## src/rtl/riscv_pkg.sv

```systemverilog
// Shared decode definitions: opcodes, control-bit positions, the decoded
// instruction bundle and the issue-slot state encoding.
package riscv_pkg;

    localparam logic [6:0] OP_RTYPE = 7'b0110011;
    localparam logic [6:0] OP_LOAD  = 7'b0000011;
    localparam logic [6:0] OP_ITYPE = 7'b0010011;
    localparam logic [6:0] OP_STORE = 7'b0100011;
    localparam logic [6:0] OP_LUI   = 7'b0110111;

    localparam int unsigned CTRL_REGWRITE   = 7;
    localparam int unsigned CTRL_ALUSRC     = 6;
    localparam int unsigned CTRL_MEMTOREG   = 5;
    localparam int unsigned CTRL_MEMRE      = 4;
    localparam int unsigned CTRL_MEMWR      = 3;
    localparam int unsigned CTRL_BYTEORWORD = 2;
    localparam int unsigned CTRL_ALUOP_MSB  = 1;
    localparam int unsigned CTRL_ALUOP_LSB  = 0;

    localparam int unsigned REG_IDX_W = 5;

    // Decoded instruction bundle, identical on the decode and issue sides.
    typedef struct packed {
        logic [6:0]           opcode;
        logic [REG_IDX_W-1:0] rd;
        logic [REG_IDX_W-1:0] rs1;
        logic [REG_IDX_W-1:0] rs2;
        logic [2:0]           funct3;
        logic [6:0]           funct7;
        logic [31:0]          imm;
        logic [7:0]           ctrls;
    } instr_t;

    typedef enum logic [1:0] {
        StEmpty,
        StStall,
        StReady
    } iss_state_e;

    function automatic logic uses_rs1(input logic [6:0] opcode);
        return (opcode == OP_RTYPE) || (opcode == OP_LOAD) ||
               (opcode == OP_ITYPE) || (opcode == OP_STORE);
    endfunction

    function automatic logic uses_rs2(input logic [6:0] opcode);
        return (opcode == OP_RTYPE) || (opcode == OP_STORE);
    endfunction

endpackage

```

## src/rtl/sb_counters.sv

```systemverilog
// Per-register in-flight write counters. Register 0 never counts.
module sb_counters
    import riscv_pkg::*;
#(
    parameter int unsigned NUM_REGS = 32,
    parameter int unsigned CNT_W    = 2
) (
    input  logic                 clk,
    input  logic                 rst_n,
    input  logic                 inc,
    input  logic [REG_IDX_W-1:0] inc_rd,
    input  logic                 dec,
    input  logic [REG_IDX_W-1:0] dec_rd,
    output logic [NUM_REGS-1:0]  busy,
    output logic [NUM_REGS-1:0]  at_max
);

    logic [CNT_W-1:0] cnt_q [NUM_REGS];
    logic [CNT_W-1:0] cnt_d [NUM_REGS];

    // Next counts: a matching inc and dec in one cycle cancel out.
    always_comb begin
        cnt_d[0] = '0;
        for (int unsigned i = 1; i < NUM_REGS; i++) begin
            cnt_d[i] = cnt_q[i];
            unique case ({inc && (inc_rd == REG_IDX_W'(i)), dec && (dec_rd == REG_IDX_W'(i))})
                2'b10:   cnt_d[i] = cnt_q[i] + CNT_W'(1);
                2'b01:   cnt_d[i] = cnt_q[i] - CNT_W'(1);
                default: cnt_d[i] = cnt_q[i];
            endcase
        end
    end

    // Counter state.
    always_ff @(posedge clk or negedge rst_n) begin
        if (!rst_n) begin
            for (int unsigned i = 0; i < NUM_REGS; i++) begin
                cnt_q[i] <= '0;
            end
        end else begin
            for (int unsigned i = 0; i < NUM_REGS; i++) begin
                cnt_q[i] <= cnt_d[i];
            end
        end
    end

    // Status vectors consumed by the hazard check.
    always_comb begin
        busy   = '0;
        at_max = '0;
        for (int unsigned i = 0; i < NUM_REGS; i++) begin
            busy[i]   = (cnt_q[i] != '0);
            at_max[i] = (cnt_q[i] == '1);
        end
    end

endmodule

```

## src/rtl/issue_scoreboard.sv

```systemverilog
// In-order issue stage: one-entry issue register guarded by a per-register
// write scoreboard that blocks RAW and WAW hazards until writeback.
module issue_scoreboard
    import riscv_pkg::*;
#(
    parameter int unsigned NUM_REGS = 32,
    parameter int unsigned CNT_W    = 2,
    parameter int unsigned STALL_W  = 16
) (
    input  logic               clk,
    input  logic               rst_n,
    input  logic               dec_valid,
    output logic               dec_ready,
    input  logic [6:0]         dec_opcode,
    input  logic [4:0]         dec_rd,
    input  logic [4:0]         dec_rs1,
    input  logic [4:0]         dec_rs2,
    input  logic [2:0]         dec_funct3,
    input  logic [6:0]         dec_funct7,
    input  logic [31:0]        dec_imm,
    input  logic [7:0]         dec_ctrls,
    output logic               iss_valid,
    input  logic               iss_ready,
    output logic [6:0]         iss_opcode,
    output logic [4:0]         iss_rd,
    output logic [4:0]         iss_rs1,
    output logic [4:0]         iss_rs2,
    output logic [2:0]         iss_funct3,
    output logic [6:0]         iss_funct7,
    output logic [31:0]        iss_imm,
    output logic [7:0]         iss_ctrls,
    input  logic               wb_valid,
    input  logic [4:0]         wb_rd,
    input  logic               flush,
    output logic [STALL_W-1:0] stall_cycles,
    output logic               sb_err
);

    instr_t              dec_ins;
    instr_t              entry_q;
    logic                held_q;
    iss_state_e          state;
    logic                raw1, raw2, waw, hazard;
    logic                iss_hs, dec_acc;
    logic                cnt_inc, cnt_dec, wb_live;
    logic [NUM_REGS-1:0] busy, at_max;
    logic [STALL_W-1:0]  stall_q;
    logic                err_q;

    assign dec_ins = {dec_opcode, dec_rd, dec_rs1, dec_rs2,
                      dec_funct3, dec_funct7, dec_imm, dec_ctrls};

    // Hazard check and slot state, from registered entry and counters only.
    always_comb begin
        raw1   = uses_rs1(entry_q.opcode) && (entry_q.rs1 != '0) && busy[entry_q.rs1];
        raw2   = uses_rs2(entry_q.opcode) && (entry_q.rs2 != '0) && busy[entry_q.rs2];
        waw    = entry_q.ctrls[CTRL_REGWRITE] && (entry_q.rd != '0) && at_max[entry_q.rd];
        hazard = held_q && (raw1 || raw2 || waw);
        if (!held_q) begin
            state = StEmpty;
        end else if (hazard) begin
            state = StStall;
        end else begin
            state = StReady;
        end
    end

    // Handshakes; flush blocks both sides for the cycle.
    always_comb begin
        iss_valid = (state == StReady) && !flush;
        iss_hs    = iss_valid && iss_ready;
        dec_ready = !flush && (!held_q || iss_hs);
        dec_acc   = dec_valid && dec_ready;
        cnt_inc   = iss_hs && entry_q.ctrls[CTRL_REGWRITE] && (entry_q.rd != '0);
        wb_live   = wb_valid && (wb_rd != '0);
        cnt_dec   = wb_live && busy[wb_rd];
    end

    sb_counters #(
        .NUM_REGS (NUM_REGS),
        .CNT_W    (CNT_W)
    ) u_counters (
        .clk    (clk),
        .rst_n  (rst_n),
        .inc    (cnt_inc),
        .inc_rd (entry_q.rd),
        .dec    (cnt_dec),
        .dec_rd (wb_rd),
        .busy   (busy),
        .at_max (at_max)
    );

    // Issue register: load on accept, clear on flush or drain; zero when empty.
    always_ff @(posedge clk or negedge rst_n) begin
        if (!rst_n) begin
            held_q  <= 1'b0;
            entry_q <= '0;
        end else if (flush) begin
            held_q  <= 1'b0;
            entry_q <= '0;
        end else if (dec_acc) begin
            held_q  <= 1'b1;
            entry_q <= dec_ins;
        end else if (iss_hs) begin
            held_q  <= 1'b0;
            entry_q <= '0;
        end
    end

    // Saturating stall counter and sticky writeback-underflow flag.
    always_ff @(posedge clk or negedge rst_n) begin
        if (!rst_n) begin
            stall_q <= '0;
            err_q   <= 1'b0;
        end else begin
            if ((state == StStall) && (stall_q != '1)) begin
                stall_q <= stall_q + STALL_W'(1);
            end
            if (wb_live && !busy[wb_rd]) begin
                err_q <= 1'b1;
            end
        end
    end

    assign stall_cycles = stall_q;
    assign sb_err       = err_q;
    assign iss_opcode   = entry_q.opcode;
    assign iss_rd       = entry_q.rd;
    assign iss_rs1      = entry_q.rs1;
    assign iss_rs2      = entry_q.rs2;
    assign iss_funct3   = entry_q.funct3;
    assign iss_funct7   = entry_q.funct7;
    assign iss_imm      = entry_q.imm;
    assign iss_ctrls    = entry_q.ctrls;

endmodule

```

## config.mk

```make
export PLATFORM = ihp-sg13g2
export DESIGN_NAME = issue_scoreboard
export DESIGN_NICKNAME = d
export VERILOG_FILES = /design/src/rtl/riscv_pkg.sv /design/src/rtl/sb_counters.sv /design/src/rtl/issue_scoreboard.sv
export SDC_FILE = /design/constraint.sdc
export NUM_CORES = 1
export LEC_CHECK = 0
export ABC_AREA = 1
export ABC_CLOCK_PERIOD_IN_PS = 2300
export BUFFER_PORTS_ARGS = -buffer_cell sg13g2_buf_2
export CORE_MARGIN = 20
export CORE_UTILIZATION = 58
export DETAILED_ROUTE_END_ITERATION = 7
export GPL_TIMING_DRIVEN = 0
export MAX_ROUTING_LAYER = Metal4
export PLACE_DENSITY = 0.83
export SLEW_MARGIN = 20
export SYNTH_ARGS = -nofsm -noshare
export SYNTH_HDL_FRONTEND = slang
export SYNTH_SLANG_ARGS = --single-unit
```

## constraint.sdc

```tcl
create_clock -name clk -period 2.3 [get_ports clk]
set_input_delay 0.23 -clock clk [delete_from_list [all_inputs] [get_ports clk]]
set_output_delay 0.23 -clock clk [all_outputs]
set_load 0.03 [all_outputs]
```

After elaboration in Yosys (flattened, before gate mapping)
Cells that the tools add are included.
{ "word_totals": {"ff_bits": 152, "latchBits": 0, "ramBits": 0, "mem_bits_ro": 0, "in_bits": 83, "output_inout_bits": 91, "word_cells": 474, "memories": 0} }
{ "classes": {"addsub": 63, "n_mul": 0, "div_mod_pow": 0, "n_lt_le_gt_ge": 4, "n_eq_ne": 162, "n_shift": 0, "mux": 47, "bitwise_logic": 0, "reduce_logical": 156} }
{ "op_table": {"columns": ["operator", "n"], "rows": [
  ["$mux W72", 3],
  ["$eq A5 B5 Y1 const B", 32],
  ["$eq A2 B2 Y1 const B", 63],
  ["$pmux W2 S2", 31],
  ["$reduce_bool A2 Y1", 62],
  ["$eq A5 B4 Y1 const B", 16],
  ["$logic_and A1 B1 Y1", 79],
  ["$eq A2 B1 Y1 const B", 32],
  ["$add A2 B1 Y2 const B", 31],
  ["$sub A2 B1 Y2 const B", 31],
  ["$eq A5 B3 Y1 const B", 8],
  ["$lt A5 B6 Y1 const B", 4],
  ["$bmux W1 S5", 4],
  ["$eq A5 B2 Y1 const B", 4],
  ["$reduce_bool A5 Y1", 4],
  ["$add A16 B1 Y16 const B", 1],
  ["$ne A16 B16 Y1 const B", 1],
  ["$eq A7 B6 Y1 const B", 2],
  ["$eq A5 B1 Y1 const B", 2],
  ["$eq A7 B2 Y1 const B", 1],
  ["$eq A7 B5 Y1 const B", 1],
  ["$logic_or A1 B1 Y1", 7],
  ["$mux W1", 7],
  ["$mux W2", 2],
  ["2 further kinds", 4]
]} }

Depth between registers and ports, before layout
Gate-level depths: netlist (run 1).
{ "depth": {"ltp_word": 19, "depth_mapped": 25, "mapped_depth_nobuf": 20} }

Modules after synthesis
Synthesis (run 1) repeated with hierarchy kept, for this count alone.
{ "unflattened": {"cells_unflattened": 1386, "hier_area_um2": 18009.7} }
{ "modules_own_cells": {"columns": ["mod", "instances", "cells_per_inst", "area_each_um2"], "rows": [
  ["issue_scoreboard", 1, 751, 10064.5],
  ["sb_counters", 1, 635, 7945.3]
]} }

Worst setup path after synthesis (run 1)
OpenSTA, ideal clock, no wires.
{ "synth_path": {"path_kind": "flip-flop to flip-flop", "startpoint": "register entry_q, in the netlist iss_rd[1]", "endpoint": "register entry_q, in the netlist iss_rs2[3]", "arrival_time_ns": 1.972, "path_slack_ns": 0.204, "path_stages_with_launch": 26, "n_path_buf": 5, "synth_period_minus_slack_ns": 2.096, "path_cell_list": "dfrbpq_1 inv_1 nand2_1 buf_4 nor2_2 nand2b_1 nand2_1 nor2_1 nand2_1 nor2_1 nor2_1 nand2_1 nor2b_2 nand2_2 nor2b_2 nand2_2 o21ai_1 buf_4 nand2_2 buf_4 nand2_2 inv_4 buf_8 buf_16 nand2_2 o21ai_1"} }
{ "synth_via": {"elab_chain_cells": 15, "word_cells_on_any_way": 18, "classes_between": "eq/ne (1); mux (6); reduce/logical (11)"} }
{ "synth_rtl": {"columns": ["item", "line", "rtl"], "rows": [
  ["start: declaration", "issue_scoreboard.sv:40", "instr_t entry_q;"],
  ["start signal: assignment", "issue_scoreboard.sv:103", "entry_q <= dec_ins;"],
  ["$bmux W1 S5 or $reduce_bool A5 Y1 (tied branches)", "issue_scoreboard.sv:57", "waw = entry_q.ctrls[CTRL_REGWRITE] && (entry_q.rd != '0) && at_max[entry_q.rd];"],
  ["$mux W1 (not written as such) or $logic_and A1 B1 Y1 (tied branches)", "issue_scoreboard.sv:57", null],
  ["$logic_and A1 B1 Y1 (*)", "issue_scoreboard.sv:57", null],
  ["$logic_or A1 B1 Y1 (*)", "issue_scoreboard.sv:58", "hazard = held_q && (raw1 || raw2 || waw);"],
  ["$logic_and A1 B1 Y1 (*)", "issue_scoreboard.sv:58", null],
  ["$mux W2 (*)", "issue_scoreboard.sv:61", "end else if (hazard) begin"],
  ["$mux W2 (*)", "issue_scoreboard.sv:59", "if (!held_q) begin"],
  ["$eq A2 B2 Y1 (*)", "issue_scoreboard.sv:70", "iss_valid = (state == StReady) && !flush;"],
  ["$logic_and A1 B1 Y1 (*)", "issue_scoreboard.sv:70", null],
  ["via iss_valid", "issue_scoreboard.sv:22", "output logic iss_valid,"],
  ["$logic_and A1 B1 Y1 (*)", "issue_scoreboard.sv:71", "iss_hs = iss_valid && iss_ready;"],
  ["$logic_or A1 B1 Y1", "issue_scoreboard.sv:72", "dec_ready = !flush && (!held_q || iss_hs);"],
  ["$logic_and A1 B1 Y1", "issue_scoreboard.sv:72", null],
  ["$logic_and A1 B1 Y1", "issue_scoreboard.sv:73", "dec_acc = dec_valid && dec_ready;"],
  ["$mux W72", "issue_scoreboard.sv:101", "end else if (dec_acc) begin"],
  ["$mux W72", "issue_scoreboard.sv:98", "end else if (flush) begin"]
]} }
Mark *: on every way through the listed nets, which the timed path passes. The rest lies on a longest branch. The select of a mux whose other input is x is not followed.
A chain may end at the register's enable or synchronous reset.

Worst setup path after layout (run 1)
{ "layout_path": {"startpoint": "register entry_q, in the netlist iss_rd[1]", "endpoint": "register u_counters.cnt_q[24] (netlist bit)"} }
{ "layout_via": {"elab_chain_cells": 15, "word_cells_on_any_way": 20, "classes_between": "eq/ne (4); mux (5); reduce/logical (11)"} }
{ "layout_rtl": {"columns": ["item", "line", "rtl"], "rows": [
  ["$bmux W1 S5 or $reduce_bool A5 Y1 (tied branches)", "issue_scoreboard.sv:57, issue_scoreboard.sv:74", null],
  ["$mux W1 (not written as such) or $logic_and A1 B1 Y1 (tied branches)", "issue_scoreboard.sv:57", null],
  ["$logic_and A1 B1 Y1", "issue_scoreboard.sv:57", null],
  ["$logic_or A1 B1 Y1", "issue_scoreboard.sv:58", null],
  ["$logic_and A1 B1 Y1", "issue_scoreboard.sv:58", null],
  ["$mux W2", "issue_scoreboard.sv:61", null],
  ["$mux W2", "issue_scoreboard.sv:59", null],
  ["$eq A2 B2 Y1", "issue_scoreboard.sv:70", null],
  ["$logic_and A1 B1 Y1", "issue_scoreboard.sv:70", null],
  ["$logic_and A1 B1 Y1", "issue_scoreboard.sv:71", null],
  ["$logic_and A1 B1 Y1 (2 in a row)", "issue_scoreboard.sv:74", "cnt_inc = iss_hs && entry_q.ctrls[CTRL_REGWRITE] && (entry_q.rd != '0);"],
  ["$logic_and A1 B1 Y1 (*)", "sb_counters.sv:26", "unique case ({inc && (inc_rd == REG_IDX_W'(i)), dec && (dec_rd == REG_IDX_W'(i))})"],
  ["$eq A2 B1 Y1 or $eq A2 B2 Y1 (tied branches)", "sb_counters.sv:26", null],
  ["$pmux W2 S2 or $reduce_bool A2 Y1 (tied branches)", null, null],
  ["end signal: indexed assignment", "sb_counters.sv:42", "cnt_q[i] <= cnt_d[i];"],
  ["end: declaration", "sb_counters.sv:18", "logic [CNT_W-1:0] cnt_q [NUM_REGS];"]
]} }
Mark *: on every way between the ends. The rest lies on a longest branch, timed or not. The select of a mux whose other input is x is not followed.

==> key figures, run 1 <==
Cells and area
  • Multi-input gate area: roughly 8000 µm²
  • # fillers: approximately 1,200
  • Area growth, synth to finish: 27.82%
  • Final Non-Filler Cells: 1,642
  • Share of layout cells above drive strength 1: roughly 23%
  • Register area: ~7500 µm²
  • NumNets Final: between 1,500 and 2,000
  • Antenna Cells: 0

Pwr
  • Leakage: approximately 600 nW
  • Pwr Total: slightly above 9 mW
  • Pwr/cell area: around 420 nW/µm²
  • Maximum vdd drop: 8361 µV

Die
  • Die Y: 210.4 µm
  • Die area: 44,260 µm²
  • Initial Utilization: between 50% and 60%
  • Core area: ~28,000 µm²
  • Num rows: 44
  • Die width: 210.4 µm
  • Tap cells: 0
  • Ports: 174

CTS
  • CTS buffer count: 49
  • Worst-Skew Late Latency: around 380 ps
  • H-tree depth: 5
  • Sink Count: 152
  • CTS tree: done
  • Clk buf depth: 3
  • Clk root buf: buf_8
  • Clock Pin Slew Worst Setup and Hold Paths: approximately 30 ps

Placed design
  • Gpl congestion: roughly 0.81
  • Place WS: -605.5 ps
  • Placed Cells: 1,529
  • Port Buf Inserts: roughly 170
  • Detailed-placement wirelength estimate: 34,160 µm

Yosys
  • Synth top area cells: dfrbpq_1, nand2_1, nand3_1, inv_1, nor2_1
  • Synth cell types: 30
  • Cell with the most instances after synthesis: nand2_1
  • Synth Warn #: 1
  • Cells after Synth: between 1,000 and 1,500
  • Commonest cells post-synth: nand2_1, inv_1, dfrbpq_1
  • Ys flop type: dfrbpq_1
  • Yosys top cell by area: dfrbpq_1
  • Syn Area/Cell: approximately 13 µm²
  • Post-synthesis sequential area ratio: 44.23%
  • Syn nets: roughly 1,400
  • Synth Register Bits: roughly 150
  • Top-area cell type share of the netlist area: around 44%
  • Synthesized area: 16,840 µm²

Critical path
  • CP top delay family: simple AND/OR/NAND/NOR gates
  • Worst Path Required: 2540 ps
  • CP most frequent cell: nand2_2
  • Critical Path Start Type: flop
  • WP buf/inv: 5
  • Crit-path slowest cell: dfrbpq_2
  • Crit. End Element: flop
  • CP Cell Sequence: buf_2 > nand2_2 > nor2_2 > buf_1 > nand2b_1 > nand2_1 > nor2_1 > nand2_1 > nor2_2 > nor2_1 > nand2_2 > nor2b_2 > nand2_2 > nor2b_2 > nand2_2 > buf_1 > nor3_2 > buf_2 > buf_8 > nand3b_1 > nand2_1 > xor2_1
  • Largest stage delay, worst path: between 200 and 250 ps
  • CP Class: reg -> reg
  • Critical path fanouts, max: 8
  • Critical Path AT: 2590 ps

Timing
  • Setup_tns: -324.0 ps
  • Final period util: 102.3%
  • RSZ-0062 raised after global routing: yes
  • Min Tclk post-route: ~2400 ps
  • Worst setup margin: -51.85 ps
  • Count of final max-slew check failures: 0
  • Max-slew headroom: about nine tenths
  • Count of final setup violators: 21
  • Slew of the pin with the lowest slew margin: 298.6 ps
  • Max-fanout violation count: 1
  • Final Hold Viols: 0
  • Max Clk Rate: roughly 0.43 GHz
  • Clock Skews: ~8.8 ps

Global routing
  • Vias in the first global route: approximately 9,400
  • GRT Total Usage: 17.89%
  • Largest net degree at the start of global routing: 17
  • Grt ovf: 0
  • First-pass GRT wire length: between 60,000 and 70,000 µm
  • Initial antenna violation count: 0

Run
  • Max Cap Viol: 0

Routing
  • DR WL/cell: 29.60 µm
  • Vias: between 10,000 and 15,000
  • Detailed-routing wirelength on Metal2: about 23,000 µm
  • WL final: between 40,000 and 50,000 µm
  • DRT iter0 DRCs: between 700 and 800
  • DRT Pass-1 Iters: 7
  • Post-route ant nets: 0
  • Metal4 WL post-DR: around 4600 µm
  • Via/cell ratio: about 6.3
  • Residual DRC: 0
  • DR WL Metal3: between 20,000 and 25,000 µm

Run status
  • Status: complete, but fails checks
  • Violated checks: max-fanout violations, negative setup slack

Hold path
  • Worst hold path type: in -> reg
-- cell usage in the layout, fill, tap and decap left out, drive strengths merged --
master / count
nand2: 402
buf: 365
inv: 197
dfrbpq: 152
nor2: 146
nand3: 126
o21ai: 100
a21oi: 33
xor2: 27
xnor2: 19
nor2b: 19
nand2b: 14
nand3b: 10
nor3: 10
a22oi: 9
dlygate4sd3: 6
a221oi: 3
nor4: 1
and2: 1
nand4: 1
a21o: 1
-- registers in the layout, indices dropped and copies added (netlist names), 5 cells and up --
name and flops:
u_counters.cnt_q 62, iss_imm 32, stall_cycles 16, iss_ctrls 8, iss_funct7 7, iss_opcode 7, iss_rd 5, iss_rs1 5
iss_rs2 5
-- report_power, final --
| group | internal (mW) | total (mW) | switching [mW] |
|---|---|---|---|
| clock network | 2.07 | 3.05 | 0.973 |
| registers | 4.12 | 4.35 | 0.223 |
| logic | 0.617 | 1.67 | 1.05 |
| total | 6.81 | 9.06 | 2.25 |
-- worst reg2reg max path, delay by kind of cell (launching register included) --
kind	cells	stage delay, ps
xor+xnor	1	130
buf+inv	5	540
flops	1	210
simple gates	16	1350
-- cells by family after synthesis --
kind of cell	synth area share [%]
flops	44.23
compound gates	8.080
buf+inv	9.030
xor+xnor	3.966
simple gates	34.70
-- routing by layer --
metal | part of all wire (%) | GRT usage, %
Metal2 | 46 | 30.22
Metal3 | 44 | 21.60
Metal4 | 9.5 | 0.7757
Metal5 | 0 | -
-- per-stage QoR --
stage                     util (%)  cell area (µm²)  hold WS (ps)
after CTS                    73.25            20700         8.020
after detailed placement     66.53            18800         278.3
after global routing         76.16            21520         4.285
final                        76.16            21520         27.85
after global placement       65.07            18390         272.9
after floorplan                  -            16840         266.8
-- final cells by class --
class / count / area share (%)
buffer: 35 / 2.571
clock buffer: 49 / 6.989
clock inverter: 8 / 0.2023
inverter: 189 / 4.940
multi-input combinational: 922 / 37.04
sequential: 152 / 34.65
timing repair buffer: 287 / 13.61
-- worst paths after layout --
path                                 startpoint              endpoint  slack [ps]  cells after the start
setup / recovery                      iss_rd[1]  u_counters.cnt_q[24]         -50                     22
setup reg to reg                      iss_rd[1]  u_counters.cnt_q[24]         -50                     22
max in group asynchronous                 rst_n         iss_funct7[3]        1210                      5
hold reg to reg            u_counters.cnt_q[40]  u_counters.cnt_q[40]         280                      1
min in group asynchronous                 rst_n      stall_cycles[14]         460                      3
hold / removal                      dec_imm[31]           iss_imm[31]          30                      3
-- repair_timing --
action                     CTS  global route
setup buffers               18            35
resized for setup           53            73
gates cloned                 0             0
hold endpoints to repair     0             6
pin swaps                   15            32
setup endpoints to repair  119           127
hold buffers                 0             6
No activity file was read; power rests on OpenSTA's default activity.
==> run 2, diff against run 1 <==
--- a/config.mk
+++ b/config.mk
@@ -6,8 +6,9 @@
 export NUM_CORES = 1
 export LEC_CHECK = 0
 export ABC_AREA = 1
-export ABC_CLOCK_PERIOD_IN_PS = 2300
+export ABC_CLOCK_PERIOD_IN_PS = 2400
 export BUFFER_PORTS_ARGS = -buffer_cell sg13g2_buf_2
+export CORE_ASPECT_RATIO = 0.9
 export CORE_MARGIN = 20
 export CORE_UTILIZATION = 58
 export DETAILED_ROUTE_END_ITERATION = 7
==> constraint.sdc (replaced) <==
create_clock -name clk -period 2.4 [get_ports clk]
set_input_delay 0.24 -clock clk [delete_from_list [all_inputs] [get_ports clk]]
set_output_delay 0.24 -clock clk [all_outputs]
set_load 0.03 [all_outputs]
==> run 2 against run 1 <==
  * The flow still finishes with violations (max-fanout violations, negative setup slack)
  * Clock-buffer cell count is the same
  * Sequential power shrank 4%
  * Largest power group unchanged
  * Combinational power is essentially flat
  * Critical endpoint is now iss_imm[5]
  * Die area is essentially flat
  * Critical path type unchanged
  * Final cell count grew 1.6%
  * Highest routed layer unchanged
==> key figures, run 2 (synthesis gave the netlist of run 1 again) <==
Run status
  • Status: complete, but fails checks (unchanged)
  • Violated checks: max-fanout violations, negative setup slack (unchanged)

Timing
  • RSZ-0062 raised after global routing: yes (unchanged)
  • Worst hold margin: 34.14 ps (was 27.85 ps)
  • Worst setup margin: -105.0 ps (was -51.85 ps)
  • Slew of the pin with the lowest slew margin: 304.9 ps (was 298.6 ps)
  • Max Clk Rate: 0.3992 GHz (was 0.4252 GHz)
  • Max-slew headroom: 87.84% (was 88.09%)
  • Min Tclk post-route: 2505 ps (was 2352 ps)
  • Count of final max-slew check failures: 0 (unchanged)
  • Final Hold Viols: 0 (unchanged)
  • Max-fanout violation count: 1 (unchanged)
  • Count of final setup violators: 12 (was 21)
  • Setup_tns: -287.5 ps (was -324.0 ps)
  • Clock Skews: 15.57 ps (was 8.774 ps)
  • Final period util: 104.4% (was 102.3%)

CTS
  • H-tree depth: 5 (unchanged)
  • CTS tree: done (unchanged)
  • Clock Pin Slew Worst Setup and Hold Paths: 30 ps (about the same)
  • Worst-Skew Late Latency: 380 ps (about the same)
  • Clk buf depth: 3 (unchanged)
  • Sink Count: 152 (unchanged)
  • CTS buffer count: 49 (unchanged)
  • Clk root buf: buf_8 (unchanged)

Cells and area
  • Largest register FFs: 62 (unchanged)
  • Largest reg by FF count: u_counters.cnt_q (unchanged)
  • Antenna Cells: 0 (unchanged)
  • Most common cell after layout, fill and taps aside: nand2_1 (unchanged)
  • NumNets Final: 1,746 (was 1,719)
  • Area growth, synth to finish: 30.16% (was 27.82%)
  • # fillers: 1,096 (was 1,166)
  • Share of layout cells above drive strength 1: 22.29% (was 22.84%)
  • Commonest cells after routing, fill and taps aside: nand2_1, buf_2, inv_1 (unchanged)

Global routing
  • GRT Total Usage: 17.69% (was 17.89%)
  • First-pass GRT wire length: 64,800 µm (was 65,210 µm)
  • Vias in the first global route: 9,142 (was 9,421)
  • Largest net degree at the start of global routing: 17 (unchanged)
  • Grt ovf: 0 (unchanged)
  • Initial antenna violation count: 0 (unchanged)

Routing
  • Post-route ant nets: 0 (unchanged)
  • WL final: 50,720 µm (was 48,610 µm)
  • DRT Pass-1 Iters: 5 (was 7)
  • Vias: 10,713 (was 10,289)
  • Via/cell ratio: 6.419 (was 6.266)
  • DR WL/cell: 30.39 µm (was 29.60 µm)
  • DRT iter0 DRCs: 1,037 (was 748)
  • Residual DRC: 0 (unchanged)

Critical path
  • CP Cell Sequence: buf_2 > buf_4 > nand2_1 > inv_1 > a21oi_1 > nand2_1 > nand3_1 > nand3b_1 > nand3_1 > nand2_2 > nor2b_2 > nand2_2 > o21ai_1 > buf_4 > nand2_2 > buf_8 > nand2_2 > inv_4 > buf_16 > buf_16 > buf_2 > nand2_1 > o21ai_1 (was buf_2 > nand2_2 > nor2_2 > buf_1 > nand2b_1 > nand2_1 > nor2_1 > nand2_1 > nor2_2 > nor2_1 > nand2_2 > nor2b_2 > nand2_2 > nor2b_2 > nand2_2 > buf_1 > nor3_2 > buf_2 > buf_8 > nand3b_1 > nand2_1 > xor2_1)
  • Reg2reg setup slack: -100 ps (was -50 ps)
  • Worst Path Required: 2610 ps (was 2540 ps)
  • CP top delay family: simple AND/OR/NAND/NOR gates (unchanged)
  • FF-to-FF Start: iss_rs2[0] (was iss_rd[1])
  • Crit-path slowest cell: dfrbpq_1 (was dfrbpq_2)
  • CP endpoint: iss_imm[5] (was u_counters.cnt_q[24])
  • Crit. End Element: flop (unchanged)
  • Largest stage delay, worst path: 200 ps (was 210 ps)
  • Critical Path Start Type: flop (unchanged)
  • Critical Path AT: 2710 ps (was 2590 ps)
  • Critical path fanouts, max: 8 (unchanged)
  • Crit. path cell count: 23 (was 22)
  • Critical R2R Capture: iss_imm[5] (was u_counters.cnt_q[24])
  • CP Class: reg -> reg (unchanged)
  • WP buf/inv: 9 (was 5)
  • CP most frequent cell: nand2_2 (unchanged)
  • Worst setup path startpoint: iss_rs2[0] (was iss_rd[1])
  • Worst r2r path cells: 23 (was 22)

Placed design
  • Gpl congestion: 0.7480 (was 0.8091)
  • Port Buf Inserts: 171 (unchanged)
  • Detailed-placement wirelength estimate: 34,490 µm (was 34,160 µm)

Pwr
  • Leakage: 608.1 nW (was 600.7 nW)
  • Pwr/cell area: 398.0 nW/µm² (was 421.1 nW/µm²)
  • Maximum vdd drop: 9918 µV (was 8361 µV)

Die
  • Initial Utilization: 59.24% (was 59.58%)
  • Num rows: 42 (was 44)
  • Core area: 28,420 µm² (was 28,260 µm²)
  • Tap cells: 0 (unchanged)
  • Die area: 44,280 µm² (was 44,260 µm²)
  • Die width: 219.6 µm (was 210.4 µm)
  • Die Y: 201.6 µm (was 210.4 µm)
  • Ports: 174 (unchanged)

Run
  • Max Cap Viol: 0 (unchanged)

Hold path
  • Worst hold path type: in -> reg (unchanged)
  • Hold Path Cell Cnt: 3 (unchanged)
-- run 2: cell count changes in the layout (fill, tap and decap cells not counted), moves of 3 or more --
| cell | delta |
|---|---|
| a21oi_1 | -3 |
| a21oi_2 | +3 |
| buf_4 | +3 |
| buf_8 | -6 |
| dlygate4sd3_1 | +30 |
-- run 2: metrics by stage --
step / worst slack (ps) / area (µm²) / util [%] / power (mW) / std cells
after floorplan: 304.0 / 16840 / - / 5.046 / 1301
after global placement: 50.20 / 18390 / 64.69 / 5.519 / 1472
after detailed placement: -537.4 / 18800 / 66.15 / 5.588 / 1529
after CTS: 1.735 / 20480 / 72.07 / 8.461 / 1591
after global routing: -247.3 / 21920 / 77.10 / 8.979 / 1669
final: -105.0 / 21920 / 77.10 / 8.723 / 1669
-- run 2: layout make-up --
type                            instances  area [µm²]  share of cell area, %
Sequential cell                       152        7457                  34.03
Inverter                              189        1061                  4.843
Multi-Input combinational cell        922        7978                  36.40
Timing Repair Buffer                  312        3293                  15.03
Clock buffer                           49        1504                  6.863
Clock inverter                          8       43.55                 0.1987
Buffer                                 37       578.8                  2.641
-- run 2: worst min-delay path: stages --
cell	delay [ps]
buf_2	60
inv_1	30
o21ai_1	50
-- run 2: how the worst min path moves through the flow --
stage / from / endpoint / slack [ps]
detailed placement: iss_ctrls[5] / iss_ctrls[5] / 280
global placement: iss_funct7[0] / iss_funct7[0] / 270
CTS: dec_ctrls[2] / iss_ctrls[2] / 20
finish: dec_imm[7] / iss_imm[7] / 30
floorplan: u_counters.cnt_q[0] / u_counters.cnt_q[0] / 270
global route: dec_imm[7] / iss_imm[7] / -10
-- run 2: what timing repair did --
item	4_1_cts	5_1_grt
gates resized for setup	30	87
gates cloned	0	0
endpoints found under the setup margin	115	126
hold buffers	0	36
pin swaps	5	27
hold endpoints to repair	0	36
setup buffers	5	43
-- run 2: per-layer routing --
| layer | routed length [µm] | share of wire [%] | up-vias | global-route usage [%] |
|---|---|---|---|---|
| Metal2 | 24310 | 48 | 4909 | 32.11 |
| Metal3 | 20190 | 40 | 892 | 19.83 |
| Metal4 | 6220 | 12 | 0 | 0.5791 |
| Metal5 | 0 | 0 | - | - |
| Metal1 | - | - | 4912 | - |
-- run 2: power breakdown --
part           total, mW  switching [mW]  internal (mW)
Clock               2.91           0.922           1.99
Combinational       1.65            1.04          0.607
Sequential          4.16           0.210           3.95
Total               8.72            2.18           6.55
==> run 3, diff against run 2 <==
--- a/config.mk
+++ b/config.mk
@@ -13,6 +13,7 @@
 export CORE_UTILIZATION = 58
 export DETAILED_ROUTE_END_ITERATION = 7
 export GPL_TIMING_DRIVEN = 0
+export HOLD_SLACK_MARGIN = 0.12
 export MAX_ROUTING_LAYER = Metal4
 export PLACE_DENSITY = 0.83
 export SLEW_MARGIN = 20
==> run 3 against run 2 <==
  * The run still ends with max-fanout violations, negative setup slack unresolved
  * Final cell count rose by 3.1%
  * Core utilization rose by 2.9 points
  * Hold slack improved by 220 ps
  * Non-clock buffer count rose by 51
  * Combinational power rose by 7%
==> key figures, run 3 (synthesis gave the netlist of run 1 again) <==
Run status
  • Status: complete, but fails checks (unchanged)
  • Violated checks: max-fanout violations, negative setup slack (unchanged)

Routing
  • Post-route ant nets: 0 (unchanged)
  • Vias: 11,713 (was 10,713)
  • Residual DRC: 0 (unchanged)
  • WL final: 58,170 µm (was 50,720 µm)
  • DRT iter0 DRCs: 1,486 (was 1,037)
  • Via/cell ratio: 6.810 (was 6.419)
  • DR WL/cell: 33.82 µm (was 30.39 µm)
  • Detailed-routing wirelength on Metal2: 26,420 µm (was 24,310 µm)
  • DRT Pass-1 Iters: 6 (was 5)
  • DR WL Metal3: 21,150 µm (was 20,190 µm)
  • Metal4 WL post-DR: 10,600 µm (was 6220 µm)

Cells and area
  • Fin area: 22,750 µm² (was 21,920 µm²)
  • NumNets Final: 1,797 (was 1,746)
  • Register area: 7459 µm² (was 7457 µm²)
  • # fillers: 1,000 (was 1,096)
  • Largest reg by FF count: u_counters.cnt_q (unchanged)
  • Utilization after layout: 80.05% (was 77.10%)
  • Commonest cells after routing, fill and taps aside: nand2_1, buf_2, inv_1 (unchanged)
  • Most common cell after layout, fill and taps aside: nand2_1 (unchanged)
  • Share of layout cells above drive strength 1: 21.80% (was 22.29%)
  • Multi-input gate area: 7976 µm² (was 7978 µm²)
  • Antenna Cells: 0 (unchanged)
  • Largest register FFs: 62 (unchanged)
  • Area growth, synth to finish: 35.13% (was 30.16%)

Placed design
  • Detailed-placement wirelength estimate: 34,490 µm (unchanged)
  • Port Buf Inserts: 171 (unchanged)
  • Gpl congestion: 0.7480 (unchanged)
  • Area of placed instances: 18,800 µm² (unchanged)

Global routing
  • First-pass GRT wire length: 74,740 µm (was 64,800 µm)
  • Vias in the first global route: 9,950 (was 9,142)
  • Largest net degree at the start of global routing: 17 (unchanged)
  • Grt ovf: 0 (unchanged)
  • Initial antenna violation count: 0 (unchanged)
  • GRT Total Usage: 20.61% (was 17.69%)

Pwr
  • Pint: 6.597 mW (was 6.547 mW)
  • Clk network pwr share: 33.3% (was 33.4%)
  • Sw frac: 25.97% (was 24.94%)
  • Logic pwr share: 19.8% (was 18.9%)
  • Leakage: 584.2 nW (was 608.1 nW)
  • Maximum vdd drop: 5204 µV (was 9918 µV)
  • Seq pwr share: 46.9% (was 47.7%)
  • Switch Pwr: 2.314 mW (was 2.175 mW)
  • Pwr Total: 8.912 mW (was 8.723 mW)
  • Pwr/cell area: 391.7 nW/µm² (was 398.0 nW/µm²)

Die
  • Die Y: 201.6 µm (unchanged)
  • Tap cells: 0 (unchanged)
  • Initial Utilization: 59.24% (unchanged)
  • Core area: 28,420 µm² (unchanged)
  • Die width: 219.6 µm (unchanged)
  • Die area: 44,280 µm² (unchanged)
  • Ports: 174 (unchanged)
  • Num rows: 42 (unchanged)

Timing
  • Max-slew headroom: 87.33% (was 87.84%)
  • Max-fanout violation count: 1 (unchanged)
  • Final period util: 105.9% (was 104.4%)
  • Clock Skews: 11.17 ps (was 15.57 ps)
  • Worst setup margin: -140.7 ps (was -105.0 ps)
  • Setup_tns: -4158 ps (was -287.5 ps)
  • Count of final setup violators: 79 (was 12)
  • Min Tclk post-route: 2541 ps (was 2505 ps)
  • Count of final max-slew check failures: 0 (unchanged)
  • Final Hold Viols: 0 (unchanged)
  • Slew of the pin with the lowest slew margin: 317.8 ps (was 304.9 ps)
  • Max Clk Rate: 0.3936 GHz (was 0.3992 GHz)
  • RSZ-0062 raised after global routing: yes (unchanged)

Critical path
  • CP most frequent cell: nand2_2 (unchanged)
  • Worst r2r path cells: 25 (was 23)
  • Critical Path Start Type: flop (unchanged)
  • Worst Path Required: 2630 ps (was 2610 ps)
  • Largest stage delay, worst path: 200 ps (about the same)
  • Critical Path AT: 2770 ps (was 2710 ps)
  • CP Class: reg -> reg (unchanged)
  • Critical path fanouts, max: 8 (unchanged)
  • WP buf/inv: 11 (was 9)
  • Crit-path slowest cell: dfrbpq_2 (was dfrbpq_1)
  • CP top delay family: buffers and inverters (was simple AND/OR/NAND/NOR gates)
  • Crit. End Element: flop (unchanged)
  • Crit. path cell count: 25 (was 23)

CTS
  • H-tree depth: 5 (unchanged)
  • Clock Pin Slew Worst Setup and Hold Paths: 30 ps (about the same)
  • Clk buf depth: 3 (unchanged)
  • CTS buffer count: 49 (unchanged)
  • Clk root buf: buf_8 (unchanged)
  • Sink Count: 152 (unchanged)
  • Worst-Skew Late Latency: 380 ps (about the same)
  • CTS tree: done (unchanged)

Run
  • Max Cap Viol: 0 (unchanged)

Hold path
  • Hold Path Cell Cnt: 5 (was 3)
  • Worst hold path type: in -> reg (unchanged)
==> run 3: area by class of cell <==
cell class                 count  share of cell area (%)
sequential                   152                   32.78
inverter                     189                   4.705
timing repair buffer         364                   18.09
buffer                        36                   2.560
clock inverter                 8                  0.1914
clock buffer                  49                   6.611
multi-input combinational    922                   35.06
==> run 3: final timing paths <==
| kind | slack, ps | endpoint | startpoint |
|---|---|---|---|
| worst min-delay path | 260 | iss_rs2[4] | flush |
| max in group asynchronous | 1270 | iss_opcode[0] | rst_n |
| worst max-delay path | -140 | iss_funct7[2] | iss_rs2[0] |
| worst max register to register | -140 | iss_funct7[2] | iss_rs2[0] |
| min in group asynchronous | 270 | u_counters.cnt_q[23] | rst_n |
| worst min register to register | 280 | u_counters.cnt_q[42] | u_counters.cnt_q[42] |
==> run 3: metal layers <==
layer / GRT usage [%] / up-vias / part of all wire (%)
Metal2: 39.26 / 5355 / 45
Metal1: - / 5019 / -
Metal4: 1.757 / 0 / 18
Metal5: - / - / 0
Metal3: 20.77 / 1339 / 36
==> run 3: metrics by stage <==
| stage | hold WS (ps) | cells | setup slack, ps |
|---|---|---|---|
| global route | 234.3 | 1720 | -236.3 |
| finish | 256.8 | 1720 | -140.7 |
| global placement | 274.3 | 1472 | 50.20 |
| CTS | 120.6 | 1665 | 1.735 |
| detailed placement | 281.1 | 1529 | -537.4 |
| floorplan | 266.8 | 1301 | 304.0 |
==> run 3: power by group through the flow <==
stage	Clock, mW	Combinational, mW	Sequential [mW]
floorplan	0	0.803	4.24
global placement	0	1.35	4.17
detailed placement	0	1.42	4.16
CTS	2.87	1.52	4.15
global route	3.07	1.86	4.21
finish	2.97	1.77	4.18
==> run 3: worst reg2reg max path, stage delays in order, from the launching register on <==
cell and delay [ps]:
dfrbpq_2 200, buf_8 90, inv_1 70, buf_2 110, buf_8 90, a21oi_1 70, o21ai_1 90, nand2_1 100
nand3_1 70, nand3_1 130, nand3_1 140, nand2_2 100, nor2b_2 90, nand2_2 90, o21ai_1 70, buf_4 150
nand2_2 80, buf_8 110, nand2_2 50, inv_4 50, buf_16 80, buf_16 80, buf_16 80, buf_16 80
nand2_2 30, o21ai_1 110
==> run 3: repair_timing <==
item | 4_1_cts | 5_1_grt
hold buffers | 74 | 2
setup buffers | 5 | 56
endpoints found under the setup margin | 115 | 137
endpoints found under the hold margin | 72 | 2
resized for setup | 30 | 101
pin swaps | 5 | 34
